### src/rtl/axis_packet_deframer.sv
// axis_packet_deframer: extracts SOF/LEN/payload/CHK frames from a byte stream,
// buffers the payload until the checksum verifies, then replays it as an AXI-Stream packet.
module axis_packet_deframer #(
    parameter int MAX_LEN        = 16,
    parameter int TIMEOUT_CYCLES = 60000
) (
    input  logic        clk_i,
    input  logic        rst_i,
    input  logic [7:0]  s_axis_tdata_i,
    input  logic        s_axis_tvalid_i,
    output logic        s_axis_tready_o,
    output logic [7:0]  m_axis_tdata_o,
    output logic        m_axis_tvalid_o,
    output logic        m_axis_tlast_o,
    input  logic        m_axis_tready_i,
    output logic        frame_ok_o,
    output logic        frame_err_o,
    output logic [1:0]  err_code_o,
    output logic [15:0] frame_cnt_o
);
    localparam int AW = (MAX_LEN > 1) ? $clog2(MAX_LEN) : 1;
    localparam int TW = $clog2(TIMEOUT_CYCLES + 1);
    localparam logic [7:0] MAX_B = 8'(MAX_LEN);
    localparam logic [TW-1:0] TMO_LAST = TW'(TIMEOUT_CYCLES - 1);
    typedef enum logic [2:0] {HUNT, LEN, PAYLOAD, CHECK, SEND} state_t;
    state_t          state_q, state_d;
    logic [7:0]      len_q, len_d, chk_q, chk_d;
    logic [AW-1:0]   idx_q, idx_d, rd_q, rd_d;
    logic [TW-1:0]   tmo_q, tmo_d;
    logic [7:0]      buf_q [MAX_LEN];
    logic [7:0]      buf_d [MAX_LEN];
    logic            s_ready_q, s_ready_d, m_valid_q, m_valid_d;
    logic            ok_q, ok_d, err_q, err_d;
    logic [1:0]      code_q, code_d;
    logic [15:0]     cnt_q, cnt_d;
    logic            s_acc, m_acc, last;

    assign s_acc = s_axis_tvalid_i && s_ready_q;
    assign m_acc = m_valid_q && m_axis_tready_i;
    assign last  = m_valid_q && (8'(rd_q) == len_q - 8'd1);

    always_comb begin
        state_d   = state_q;
        len_d     = len_q;
        chk_d     = chk_q;
        idx_d     = idx_q;
        rd_d      = rd_q;
        tmo_d     = '0;
        buf_d     = buf_q;
        m_valid_d = m_valid_q;
        ok_d      = 1'b0;
        err_d     = 1'b0;
        code_d    = code_q;
        cnt_d     = cnt_q;
        case (state_q)
            HUNT: state_d = (s_acc && s_axis_tdata_i == 8'h7E) ? LEN : HUNT;
            LEN: if (s_acc) begin
                if (s_axis_tdata_i == 8'h00 || s_axis_tdata_i > MAX_B) begin
                    err_d   = 1'b1;
                    code_d  = 2'd1;
                    state_d = HUNT;
                end else begin
                    len_d   = s_axis_tdata_i;
                    chk_d   = s_axis_tdata_i;
                    idx_d   = '0;
                    state_d = PAYLOAD;
                end
            end
            PAYLOAD: if (s_acc) begin
                buf_d[idx_q] = s_axis_tdata_i;
                chk_d        = chk_q + s_axis_tdata_i;
                idx_d        = idx_q + 1'b1;
                state_d      = (8'(idx_q) == len_q - 8'd1) ? CHECK : PAYLOAD;
            end
            CHECK: if (s_acc) begin
                if (8'(chk_q + s_axis_tdata_i) == 8'h00) begin
                    ok_d      = 1'b1;
                    cnt_d     = cnt_q + 16'd1;
                    rd_d      = '0;
                    m_valid_d = 1'b1;
                    state_d   = SEND;
                end else begin
                    err_d   = 1'b1;
                    code_d  = 2'd2;
                    state_d = HUNT;
                end
            end
            SEND: if (m_acc) begin
                m_valid_d = !last;
                rd_d      = last ? rd_q : rd_q + 1'b1;
                state_d   = last ? HUNT : SEND;
            end
            default: state_d = HUNT;
        endcase
        // Idle cycles only count while a frame is partially received.
        if ((state_q == LEN || state_q == PAYLOAD || state_q == CHECK) && !s_acc) begin
            tmo_d = tmo_q + 1'b1;
            if (tmo_q == TMO_LAST) begin
                tmo_d   = '0;
                err_d   = 1'b1;
                code_d  = 2'd3;
                state_d = HUNT;
            end
        end
        s_ready_d = (state_d != SEND);
    end

    always_ff @(posedge clk_i or posedge rst_i) begin
        if (rst_i) begin
            state_q   <= HUNT;
            len_q     <= '0;
            chk_q     <= '0;
            idx_q     <= '0;
            rd_q      <= '0;
            tmo_q     <= '0;
            for (int i = 0; i < MAX_LEN; i++) buf_q[i] <= '0;
            s_ready_q <= 1'b1;
            m_valid_q <= 1'b0;
            ok_q      <= 1'b0;
            err_q     <= 1'b0;
            code_q    <= '0;
            cnt_q     <= '0;
        end else begin
            state_q   <= state_d;
            len_q     <= len_d;
            chk_q     <= chk_d;
            idx_q     <= idx_d;
            rd_q      <= rd_d;
            tmo_q     <= tmo_d;
            buf_q     <= buf_d;
            s_ready_q <= s_ready_d;
            m_valid_q <= m_valid_d;
            ok_q      <= ok_d;
            err_q     <= err_d;
            code_q    <= code_d;
            cnt_q     <= cnt_d;
        end
    end

    assign s_axis_tready_o = s_ready_q;
    assign m_axis_tvalid_o = m_valid_q;
    assign m_axis_tdata_o  = m_valid_q ? buf_q[rd_q] : 8'h00;
    assign m_axis_tlast_o  = last;
    assign frame_ok_o      = ok_q;
    assign frame_err_o     = err_q;
    assign err_code_o      = code_q;
    assign frame_cnt_o     = cnt_q;
endmodule

### config.mk
export PLATFORM = ihp-sg13g2
export DESIGN_NAME = axis_packet_deframer
export DESIGN_NICKNAME = d
export VERILOG_FILES = /design/src/rtl/axis_packet_deframer.sv
export SDC_FILE = /design/constraint.sdc
export NUM_CORES = 1
export LEC_CHECK = 0
export ABC_AREA = 1
export BUFFER_PORTS_ARGS = -buffer_cell sg13g2_buf_2
export CORE_MARGIN = 18
export CORE_UTILIZATION = 30
export DETAILED_ROUTE_END_ITERATION = 6
export GPL_TIMING_DRIVEN = 0
export SLEW_MARGIN = 25
export SYNTH_ARGS = -nofsm -noshare
export SYNTH_HDL_FRONTEND = slang
export SYNTH_SLANG_ARGS = --single-unit
### constraint.sdc
create_clock -name clk_i -period 6.27 [get_ports clk_i]
set_input_delay 1.5675 -clock clk_i [delete_from_list [all_inputs] [get_ports clk_i]]
set_output_delay 1.5675 -clock clk_i [all_outputs]
set_load 0.01 [all_outputs]
# [Word level (Yosys, flattened, before mapping)]
# Cells that the tools add are included.
[totals] ff_bits=193 latchBits=0 ramBits=0 romBits=0 in_bits=12 out_inout_bits=31 wordCells=134 memories=0
[op_classes] addsub=6 multipliers=0 div=0 magnitude_cmp=4 eq_ne=16 shifts=0 n_mux=55 bitwise_logic=3 reduce_logical=22
[ops] op="$bwmux 128" n=1
[ops] op="$mux 8" n=7
[ops] op="$add 16x1->16 const B" n=2
[ops] op="$bmux 8 s4" n=1
[ops] op="$demux 8 s4" n=1
[ops] op="$mux 16" n=2
[ops] op="$mux 4" n=7
[ops] op="$mux 3" n=8
[ops] op="$eq 16x16->1 const B" n=1
[ops] op="$eq 4x8->1" n=2
[ops] op="$logic_not 8->1" n=2
[ops] op="$pmux 4 s2" n=2
[ops] op="$pmux 8 s2" n=1
[ops] op="$pmux 3 s5" n=1
[ops] op="$mux 1" n=14
[ops] op="$mux 2" n=7
[ops] op="$ne 2x2->1 const B" n=7
[ops] op="$ge 5x5->1 const B" n=2
[ops] op="$not 4->5" n=2
[ops] op="$add 4x1->4 const B" n=2
[ops] op="$add 8x8->8" n=1
[ops] op="$eq 8x7->1 const B" n=1
[ops] op="$gt 8x5->1 const B" n=1
[ops] op="$reduce_and 4->1" n=2
[ops] op="other kinds (17)" n=29

# [Longest topological paths before layout]
# Gate-level depths: netlist of run 1.
[depth] ltp_word=9 depth_mapped=20 depth_no_buf=20

# [Worst setup path before layout of run 1]
# OpenSTA, ideal clock, no wires.
[synth_path] path_kind="input to register" startpoint="input port s_axis_tdata_i[2]" endpoint="register cnt_q[14], in the netlist frame_cnt_o[14]" setup_ns=0.124 arrival_time_ns=2.749 required_time_ns=6.146 path_slack_ns=3.398 stages=16 path_cell_list="buf_4 > xor2_1 > nand2_1 > nand2_2 > nand2_2 > nand2_2 > nand2_2 > nand2_2 > xor2_1 > nand2b_1 > nor2_2 > nand3_1 > buf_2 > buf_4 > nor2_1 > xor2_1"
[synth_via] elab_chain_cells=3
[synth_lines] element="from (decl)" line_no="9" source="input logic [7:0] s_axis_tdata_i,"
[synth_lines] element="$add 8x8->8" line_no="76" source="if (8'(chk_q + s_axis_tdata_i) == 8'h00) begin"
[synth_lines] element="$logic_not 8->1" line_no="76"
[synth_lines] element="$reduce_and 3->1 (no line)"
[synth_lines] element="to (signal assigned)" line_no="136" source="cnt_q <= cnt_d;"
[synth_lines] element="to (decl)" line_no="35" source="logic [15:0] cnt_q, cnt_d;"
# No other way between the ends.
# A chain may end at the register's enable or synchronous reset.

# [Worst setup path after layout of run 1]
[layout_path] startpoint="register rd_q[0]" endpoint="output port m_axis_tdata_o[7]"
[layout_via] elab_chain_cells=5
[layout_lines] element="from (decl)" line_no="28" source="logic [AW-1:0] idx_q, idx_d, rd_q, rd_d;"
[layout_lines] element="from (signal assigned)" line_no="128" source="rd_q <= rd_d;"
[layout_lines] element="$not 4->5 (not written as such)" line_no="142" source="assign m_axis_tdata_o = m_valid_q ? buf_q[rd_q] : 8'h00;"
[layout_lines] element="$bmux 8 s4" line_no="142"
[layout_lines] element="$mux 8 (not written as such) (2 in series)" line_no="142"
[layout_lines] element="$mux 8" line_no="142"
[layout_lines] element="to (decl)" line_no="12" source="output logic [7:0] m_axis_tdata_o,"
# No other way between the ends. The select of a mux whose other input is x is not followed.

==> results of run 1 <==
-- worst max-delay path, stage by stage (launching register included) --
cell and delay [ps]:
dfrbpq_1 160, buf_1 100, buf_1 150, buf_1 210, nor2_1 250, buf_1 180, buf_1 230, a22oi_1 130
nand3_1 60, nand3_1 150, a21oi_1 150, buf_2 120
-- area by class of cell --
class                      count  area [µm²]  area share, %
inverter                      58         352           1.79
multi-input combinational    764        6830           34.7
buffer                        66         535           2.72
sequential                   193        9450           48.0
clock buffer                  49        1500           7.64
clock inverter                 1        5.44         0.0276
timing repair buffer         130        1010           5.14
-- sequential cells by signal, summed over array words and instances (netlist names), 2 cells and up --
register,count
buf_q,128
frame_cnt_o,16
tmo_q,16
chk_q,8
len_q,8
idx_q,4
rd_q,4
state_q,3
err_code_o,2
-- through the flow --
step / hold slack (ps) / setup WS [ps]
CTS: 280 / 2410
global route: 298 / 2250
floorplan: 258 / 1220
global placement: 268 / -132
detailed placement: 272 / 2540
finish: 280 / 2430
-- power by group through the flow --
stage / combinational (µW) / sequential (µW) / clock, µW
floorplan: 277 / 1710 / 0
global placement: 457 / 1720 / 0
detailed placement: 522 / 1700 / 0
CTS: 526 / 1680 / 1140
global route: 583 / 1680 / 1190
finish: 539 / 1680 / 1140
-- metal layers --
metal	part of all wire (%)	GRT usage (%)	routed length, µm
Metal2	47	17.3	19900
Metal3	44	11.4	18500
Metal4	8.0	0.717	3340
Metal5	0.46	0.0901	193
-- logic make-up (layout without fill, tap and decap cells) --
family / Yosys count / count (layout) / synth area share, %
flops: 193 / 193 / 55.1
buf+inv: 124 / 304 / 5.17
compound gates: 207 / 207 / 11.2
xor+xnor: 38 / 38 / 3.21
simple gates: 519 / 519 / 25.4
-- how the worst max path moves through the flow --
| stage | startpoint | slack (ps) | endpoint |
|---|---|---|---|
| floorplan | rst_i | 1220 | buf_q[0] |
| global placement | rst_i | -130 | buf_q[108] |
| detailed placement | s_axis_tdata_i[1] | 2540 | chk_q[0] |
| CTS | rd_q[0] | 2410 | m_axis_tdata_o[7] |
| global route | rd_q[0] | 2250 | m_axis_tdata_o[5] |
| finish | rd_q[0] | 2430 | m_axis_tdata_o[7] |
-- placed cells by master, fill, tap and decap left out, types with 3 or more instances in the layout --
master,Yosys,final
nand2_2,23,23
buf_1,47,139
nor2_1,49,49
buf_4,4,4
nand3_1,101,101
dfrbpq_1,193,193
xnor2_1,25,25
nor3_1,28,28
and2_1,3,3
buf_2,15,53
nand4_1,6,6
inv_1,48,49
inv_4,5,5
buf_8,0,33
buf_16,0,16
inv_2,5,5
xor2_1,13,13
o21ai_1,151,151
nand2_1,212,212
a22oi_1,13,13
nand2b_1,66,66
nor2b_2,5,5
nor2_2,8,8
nor2b_1,9,9
a21oi_1,40,40
==> flow_summary.yaml, run 1 <==
timing:
  clock.fmax_ghz: 0.260
  finalCritPeriodShare_pct: 61.2
  slew_violations: 0
  drv_fanout: 1
  maxSlewHeadroom_pct: 86.9
  finalClockSkew_ps: 5.98
  finalHoldViolations: 0
  fin_tns_setup_ps: 0
  period_minus_slack_ps: 3840
  setup_viol: 0
  rsz0062_at_grt: "false"
  tightest_slew_ps: 327
flow_run:
  maxCapViolations: 0
placed_design:
  io_buffer_count: 38
  place_inst: 1211
  hpwl_mm: 32.4
  gp_congestion: 0.503
  placed_area_um2: 18200
synth:
  ys.flop_type: "dfrbpq_1"
  seq_area_frac_synth_pct: 55.1
  synthCells: 1081
  yosysWarnings: 1
  synth_seq_cells: 193
  synthTopCellsByArea: "dfrbpq_1, nand2_1, o21ai_1, nand3_1, nand2b_1"
  synth_fp_nets: 1093
  synth_top_area_share_pct: 55.1
  synthDistinctLibCells: 32
  synth.most_common_cell: "nand2_1"
  synth_largest_area_cell: "dfrbpq_1"
  syn-cell-area_um2: 17200
  synth.cells.most_frequent: "nand2_1, dfrbpq_1, o21ai_1, nand3_1, nand2b_1"
  avgSynthCellArea_um2: 15.9
drt:
  wire_per_inst_um: 33.2
  firstDrtPassIters: 5
  drcViolationCount: 0
  wl_mm: 41.9
  drtIter0Drc: 607
  viasPerCell: 6.71
  routed-via-count: 8466
  ant_nets: 0
cts:
  cts_hold_buffers: 0
  cts_setup_buffers: 0
  cts_tree: "built"
  ctsResizeCount: 0
  cts_sinks: 193
  root_buffer: "buf_8"
  insertion_delay_ps: 370
  ctsLongestPathBuffers: 3
  path_clk_slew_ps: 30
  cts_buffers: 49
  cts_max_level: 5
power:
  p_leak_uw: 2.42
  p_clk_share_pct: 33.9
  p_comb_share_pct: 16.0
  p_per_area_nw_per_um2: 171
  p_switching_uw: 775
  ir_drop_v: 0.00327
  p_int_uw: 2580
  switching_share_pct: 23.1
  power_uw: 3360
  p_seq_share_pct: 50.1
cells_and_area:
  layout.nets: 1274
  final_util_pct: 34.7
  layout-drive-gt1-share_pct: 12.4
  antenna_cells: 0
  fin_area_um2: 19700
  n_fill_cell: 3638
  fin_cells: 1261
  syn2layout_area_growth_pct: 14.7
worst_setup_path:
  r2r_setup_slack_ps: 4330
  path_max_fanout: 8
  arrival_ps: 2270
  r2r-start: "chk_q[0]"
  critical_path_class: "reg -> out"
  rr_worst_depth: 16
  end_kind: "output port"
  critPathRequiredTime_ps: 4700
  start_kind: "flop"
  rr_endpoint: "frame_cnt_o[6]"
floorplanning:
  initial_core_util_pct: 30.2
  core-area_um2: 56800
  io_pins: 43
  n_tap_cell: 0
  placementRows: 63
  fp.dieH_um: 275
  dieArea_um2: 75700
  die_x_um: 275
status:
  violations: "max-fanout violations"
  status: "complete, but fails checks"
min_path:
  worstHoldStart: "tmo_q[0]"
  min_path_type: "reg -> reg"
  holdPathEnd: "tmo_q[0]"
  hold_depth: 1
grt:
  antenna_found_initial: 0
  grt_pass1_vias: 8518
  grt_pass1_wl_mm: 62.6
  grt.total_usage_pct: 7.22
  grt_remaining_overflow: 0
  grt_max_degree: 17
Power figures use the tool's default switching activity.
==> run 2, diff against run 1 <==
==> constraint.sdc (replaced) <==
create_clock -name clk_i -period 3.8 [get_ports clk_i]
set_input_delay 0.95 -clock clk_i [delete_from_list [all_inputs] [get_ports clk_i]]
set_output_delay 0.95 -clock clk_i [all_outputs]
set_load 0.01 [all_outputs]
==> flow_summary.yaml, run 2 (same netlist as run 1, synthesis figures left out) <==
power:
  ir_drop_v: 0.00953
  p_per_area_nw_per_um2: 282
  p_leak_uw: 2.42
placed_design:
  io_buffer_count: 38
  place_inst: 1211
  placed_area_um2: 18200
  gp_congestion: 0.500
  hpwl_mm: 32.0
timing:
  clock.fmax_ghz: 0.314
  finalClockSkew_ps: 15.4
  maxSlewHeadroom_pct: 85.6
  slew_violations: 0
  finalCritPeriodShare_pct: 83.8
  drv_fanout: 1
  setup_viol: 0
  rsz0062_at_grt: "false"
  finalHoldViolations: 0
  whs_ps: 279
  fin_tns_setup_ps: 0
  period_minus_slack_ps: 3190
  tightest_slew_ps: 361
floorplanning:
  placementRows: 63
  n_tap_cell: 0
  initial_core_util_pct: 30.2
  die_x_um: 275
  fp.dieH_um: 275
  core-area_um2: 56800
  dieArea_um2: 75700
  io_pins: 43
drt:
  firstDrtPassIters: 5
  wl_metal4_mm: 3.00
  metal2_length_mm: 19.5
  routed-via-count: 8395
  wire_per_inst_um: 32.8
  wl_metal3_mm: 18.8
  drtIter0Drc: 589
  ant_nets: 0
  wl_mm: 41.3
  drcViolationCount: 0
  viasPerCell: 6.66
worst_setup_path:
  path_max_fanout: 8
  end_kind: "output port"
  rr_worst_depth: 16
  critPathRequiredTime_ps: 2850
  start_kind: "flop"
  rr_endpoint: "frame_cnt_o[2]"
  critical_path_class: "reg -> out"
  arrival_ps: 2240
  r2r-start: "chk_q[0]"
  r2r_setup_slack_ps: 1940
cells_and_area:
  multi_input_area_um2: 6830
  largest_reg_flops: 128
  layout-drive-gt1-share_pct: 12.5
  regMostFlops: "buf_q"
  fin_area_um2: 19700
  final_cell_mix: "nand2_1, dfrbpq_1, o21ai_1"
  syn2layout_area_growth_pct: 14.7
  antenna_cells: 0
  layout.nets: 1274
  regArea_um2: 9450
  fin_cells: 1261
  final_common_cell: "nand2_1"
  n_fill_cell: 3645
cts:
  cts_sinks: 193
  cts_hold_buffers: 0
  cts_setup_buffers: 0
  cts_buffers: 49
  ctsResizeCount: 0
  insertion_delay_ps: 380
  cts_max_level: 5
  path_clk_slew_ps: 30
  ctsLongestPathBuffers: 3
  cts_tree: "built"
  root_buffer: "buf_8"
grt:
  grt_pass1_vias: 8548
  grt_max_degree: 17
  grt.total_usage_pct: 7.12
  antenna_found_initial: 0
  grt_remaining_overflow: 0
  grt_pass1_wl_mm: 61.6
min_path:
  hold_depth: 1
  holdPathEnd: "tmo_q[0]"
  min_path_type: "reg -> reg"
  worstHoldStart: "tmo_q[0]"
flow_run:
  maxCapViolations: 0
status:
  violations: "max-fanout violations"
  status: "complete, but fails checks"
==> run 2: power by group <==
part	internal (µW)	switching, µW
Sequential	2770	9.90
Clock	1250	635
Combinational	246	637
==> run 2: worst max path at each step <==
| stage | start | end | cells past startpoint |
|---|---|---|---|
| 2_1_floorplan | rst_i | buf_q[0] | 1 |
| 3_3_place_gp | rst_i | buf_q[105] | 2 |
| 3_5_place_dp | s_axis_tdata_i[1] | chk_q[4] | 13 |
| 4_1_cts | rd_q[0] | m_axis_tdata_o[2] | 10 |
| 5_1_grt | rd_q[0] | m_axis_tdata_o[5] | 11 |
| 6_report | rd_q[0] | m_axis_tdata_o[5] | 11 |
==> run 2: critical path, stage by stage, from the launching register on <==
cell,delay [ps]
dfrbpq_1,170
buf_1,100
buf_1,160
buf_1,210
nor2_1,210
buf_1,180
buf_1,230
a22oi_1,170
nand3_1,70
nand3_1,80
a21oi_1,150
buf_2,130
==> run 2: layout make-up <==
class / count / share of cell area [%]
Multi-Input combinational cell: 764 / 34.7
Timing Repair Buffer: 130 / 5.14
Buffer: 66 / 2.72
Sequential cell: 193 / 48.0
Clock inverter: 1 / 0.0276
Inverter: 58 / 1.80
Clock buffer: 49 / 7.64
==> run 2: metal layers <==
metal / share of wire (%) / GRT usage (%)
Metal5: 0.14 / 0
Metal4: 7.3 / 0.378
Metal3: 45 / 11.5
Metal2: 47 / 17.2
==> run 2: through the flow <==
step | setup WS, ps | total power (µW) | util (%)
finish | 614 | 5550 | 34.7
global route | 446 | 5710 | 34.7
CTS | 622 | 5530 | 34.7
detailed placement | 718 | 3660 | 32.0
global placement | 206 | 3570 | 30.8
floorplan | 979 | 3270 | -
==> run 3, diff against run 2 <==
--- a/config.mk
+++ b/config.mk
@@ -5,7 +5,7 @@
 export SDC_FILE = /design/constraint.sdc
 export NUM_CORES = 1
 export LEC_CHECK = 0
-export ABC_AREA = 1
+export ABC_AREA = 0
 export BUFFER_PORTS_ARGS = -buffer_cell sg13g2_buf_2
 export CORE_MARGIN = 18
 export CORE_UTILIZATION = 30
==> constraint.sdc (replaced) <==
create_clock -name clk_i -period 3.1 [get_ports clk_i]
set_input_delay 0.775 -clock clk_i [delete_from_list [all_inputs] [get_ports clk_i]]
set_output_delay 0.775 -clock clk_i [all_outputs]
set_load 0.01 [all_outputs]
==> flow_summary.yaml, run 3 <==
status:
  status: "complete, but fails checks"
  violations: "max-fanout violations"
drt:
  wire_per_inst_um: 35.5
  routed-via-count: 7107
  wl_mm: 36.3
  ant_nets: 0
  viasPerCell: 6.96
  firstDrtPassIters: 4
  drcViolationCount: 0
  drtIter0Drc: 356
power:
  p_comb_share_pct: 10.0
  p_switching_uw: 1060
  p_seq_share_pct: 53.5
  p_leak_uw: 2.53
  p_per_area_nw_per_um2: 313
  p_int_uw: 5250
  ir_drop_v: 0.00682
  p_clk_share_pct: 36.5
  switching_share_pct: 16.8
timing:
  whs_ps: 278
  tightest_slew_ps: 440
  period_minus_slack_ps: 2950
  rsz0062_at_grt: "false"
  fin_tns_setup_ps: 0
  slew_violations: 0
  clock.fmax_ghz: 0.339
  finalHoldViolations: 0
  finalClockSkew_ps: 12.5
  finalCritPeriodShare_pct: 95.1
  setup_viol: 0
  maxSlewHeadroom_pct: 82.4
  drv_fanout: 1
grt:
  grt_pass1_vias: 7455
  grt_pass1_wl_mm: 54.8
  grt_max_degree: 17
  grt_remaining_overflow: 0
  antenna_found_initial: 0
  grt.total_usage_pct: 6.18
cells_and_area:
  fin_area_um2: 20200
  layout.nets: 1034
  n_fill_cell: 3632
  final_common_cell: "dfrbpq_1"
  multi_input_area_um2: 7440
  final_util_pct: 34.4
  regMostFlops: "buf_q"
  syn2layout_area_growth_pct: 14.0
  layout-drive-gt1-share_pct: 11.4
  final_cell_mix: "dfrbpq_1, buf_1, mux2_1"
  antenna_cells: 0
  regArea_um2: 9450
  largest_reg_flops: 128
cts:
  cts_buffers: 49
  ctsLongestPathBuffers: 3
  cts_tree: "built"
  cts_max_level: 5
  cts_hold_buffers: 0
  root_buffer: "buf_8"
  cts_sinks: 193
  insertion_delay_ps: 380
  path_clk_slew_ps: 30
synth:
  synth_top_area_share_pct: 53.4
  synth.most_common_cell: "dfrbpq_1"
  syn-cell-area_um2: 17700
  synthDistinctLibCells: 33
  synthCells: 848
  yosysWarnings: 1
  synthTopCellsByArea: "dfrbpq_1, mux2_1, mux4_1, nand2_1, o21ai_1"
  ys.flop_type: "dfrbpq_1"
  synth_fp_nets: 860
  seq_area_frac_synth_pct: 53.4
  synth_seq_cells: 193
  synth_largest_area_cell: "dfrbpq_1"
  avgSynthCellArea_um2: 20.9
  synth.cells.most_frequent: "dfrbpq_1, mux2_1, nand2_1, buf_1, o21ai_1"
floorplanning:
  n_tap_cell: 0
  initial_core_util_pct: 30.2
  core-area_um2: 58600
  dieArea_um2: 77800
  io_pins: 43
  placementRows: 64
  die_x_um: 279
  fp.dieH_um: 279
min_path:
  holdPathEnd: "len_q[5]"
  worstHoldStart: "len_q[5]"
  hold_depth: 1
  min_path_type: "reg -> reg"
worst_setup_path:
  critPathMostFrequentCell: "buf_1"
  crit_buf_inv: 5
  path_max_fanout: 8
  r2r-start: "chk_q[4]"
  r2r_setup_slack_ps: 990
  rr_worst_depth: 12
  critPathRequiredTime_ps: 2320
  crit_family: "buffers and inverters"
  critical_path_class: "reg -> out"
  cp_cell_sequence: "buf_1 > buf_1 > buf_1 > buf_2 > mux4_1 > mux4_1 > and2_1 > buf_2"
  end_kind: "output port"
  rr_endpoint: "frame_cnt_o[0]"
  arrival_ps: 2170
  critPathMaxStageDelay_ps: 330
  crit_path_top_delay_cell: "mux4_1"
  start_kind: "flop"
placed_design:
  hpwl_mm: 27.6
  io_buffer_count: 36
  gp_congestion: 0.456
  placed_area_um2: 18700
flow_run:
  maxCapViolations: 0
[run 3: cell types whose count changed after synthesis, moves of 27 or more]
| cell | before | now |
|---|---|---|
| mux4_1 | 0 | 40 |
| o21ai_1 | 151 | 64 |
| mux2_1 | 0 | 111 |
| a21oi_1 | 40 | 13 |
| nand3_1 | 101 | 19 |
| nand2_1 | 212 | 80 |
| nand2b_1 | 66 | 5 |
[run 3: per-layer routing]
metal / global-route usage (%) / routed length [µm]
Metal2: 14.6 / 18100
Metal3: 10.4 / 17100
Metal4: 0.161 / 1000
Metal5: 0 / 5
[run 3: layout make-up]
cell class	count	share of cell area (%)
buffer	81	3.35
sequential	193	46.8
inverter	27	0.737
clock buffer	49	7.45
timing repair buffer	123	4.78
multi-input combinational	547	36.8
clock inverter	1	0.0270
[run 3: repair_timing]
| action | in CTS | in global routing |
|---|---|---|
| gates resized for setup | 1 | 3 |
| setup buffers | 0 | 0 |
| endpoints found under the setup margin | 1 | 8 |
| pin swaps | 0 | 0 |
[run 3: through the flow]
stage / cells / worst slack, ps / total power (µW)
global route: 1021 / 53.8 / 6470
floorplan: 848 / 454 / 3900
global placement: 884 / -379 / 4020
CTS: 1021 / 10.7 / 6330
detailed placement: 971 / 294 / 4040
finish: 1021 / 153 / 6320
[run 3: kinds of logic after synthesis]
| logic type | after synthesis | synth area share, % |
|---|---|---|
| xor gates and xnor gates | 46 | 3.77 |
| AOI/OAI and AO/OA | 99 | 5.47 |
| muxes | 151 | 20.0 |
| and+or+nand+nor | 251 | 12.8 |
| buffers and inverters | 108 | 4.65 |
| DFF | 193 | 53.4 |
[run 3: power groups by stage]
stage / clock (µW) / combinational [µW] / sequential [µW]
after floorplan: 0 / 477 / 3420
after global placement: 0 / 587 / 3430
after detailed placement: 0 / 633 / 3410
after CTS: 2310 / 635 / 3380
after global routing: 2420 / 668 / 3380
final: 2300 / 634 / 3380
[run 3: how the worst max path moves through the flow]
stage,depth (start not counted),endpoint,start
floorplan,1,buf_q[0],rst_i
global placement,2,frame_cnt_o[9],rst_i
detailed placement,13,frame_cnt_o[0],s_axis_tdata_i[2]
CTS,8,m_axis_tdata_o[1],rd_q[0]
global route,8,m_axis_tdata_o[6],rd_q[0]
finish,8,m_axis_tdata_o[6],rd_q[0]
[run 3: worst register-to-register path: stages, from the launching register on]
cell,delay [ps]
dfrbpq_1,160
buf_2,80
buf_1,140
nand2_1,110
and3_1,170
a221oi_1,80
nor3_1,190
xnor2_1,190
nand4_1,210
buf_4,140
buf_1,180
nor2_2,190
xnor2_1,130
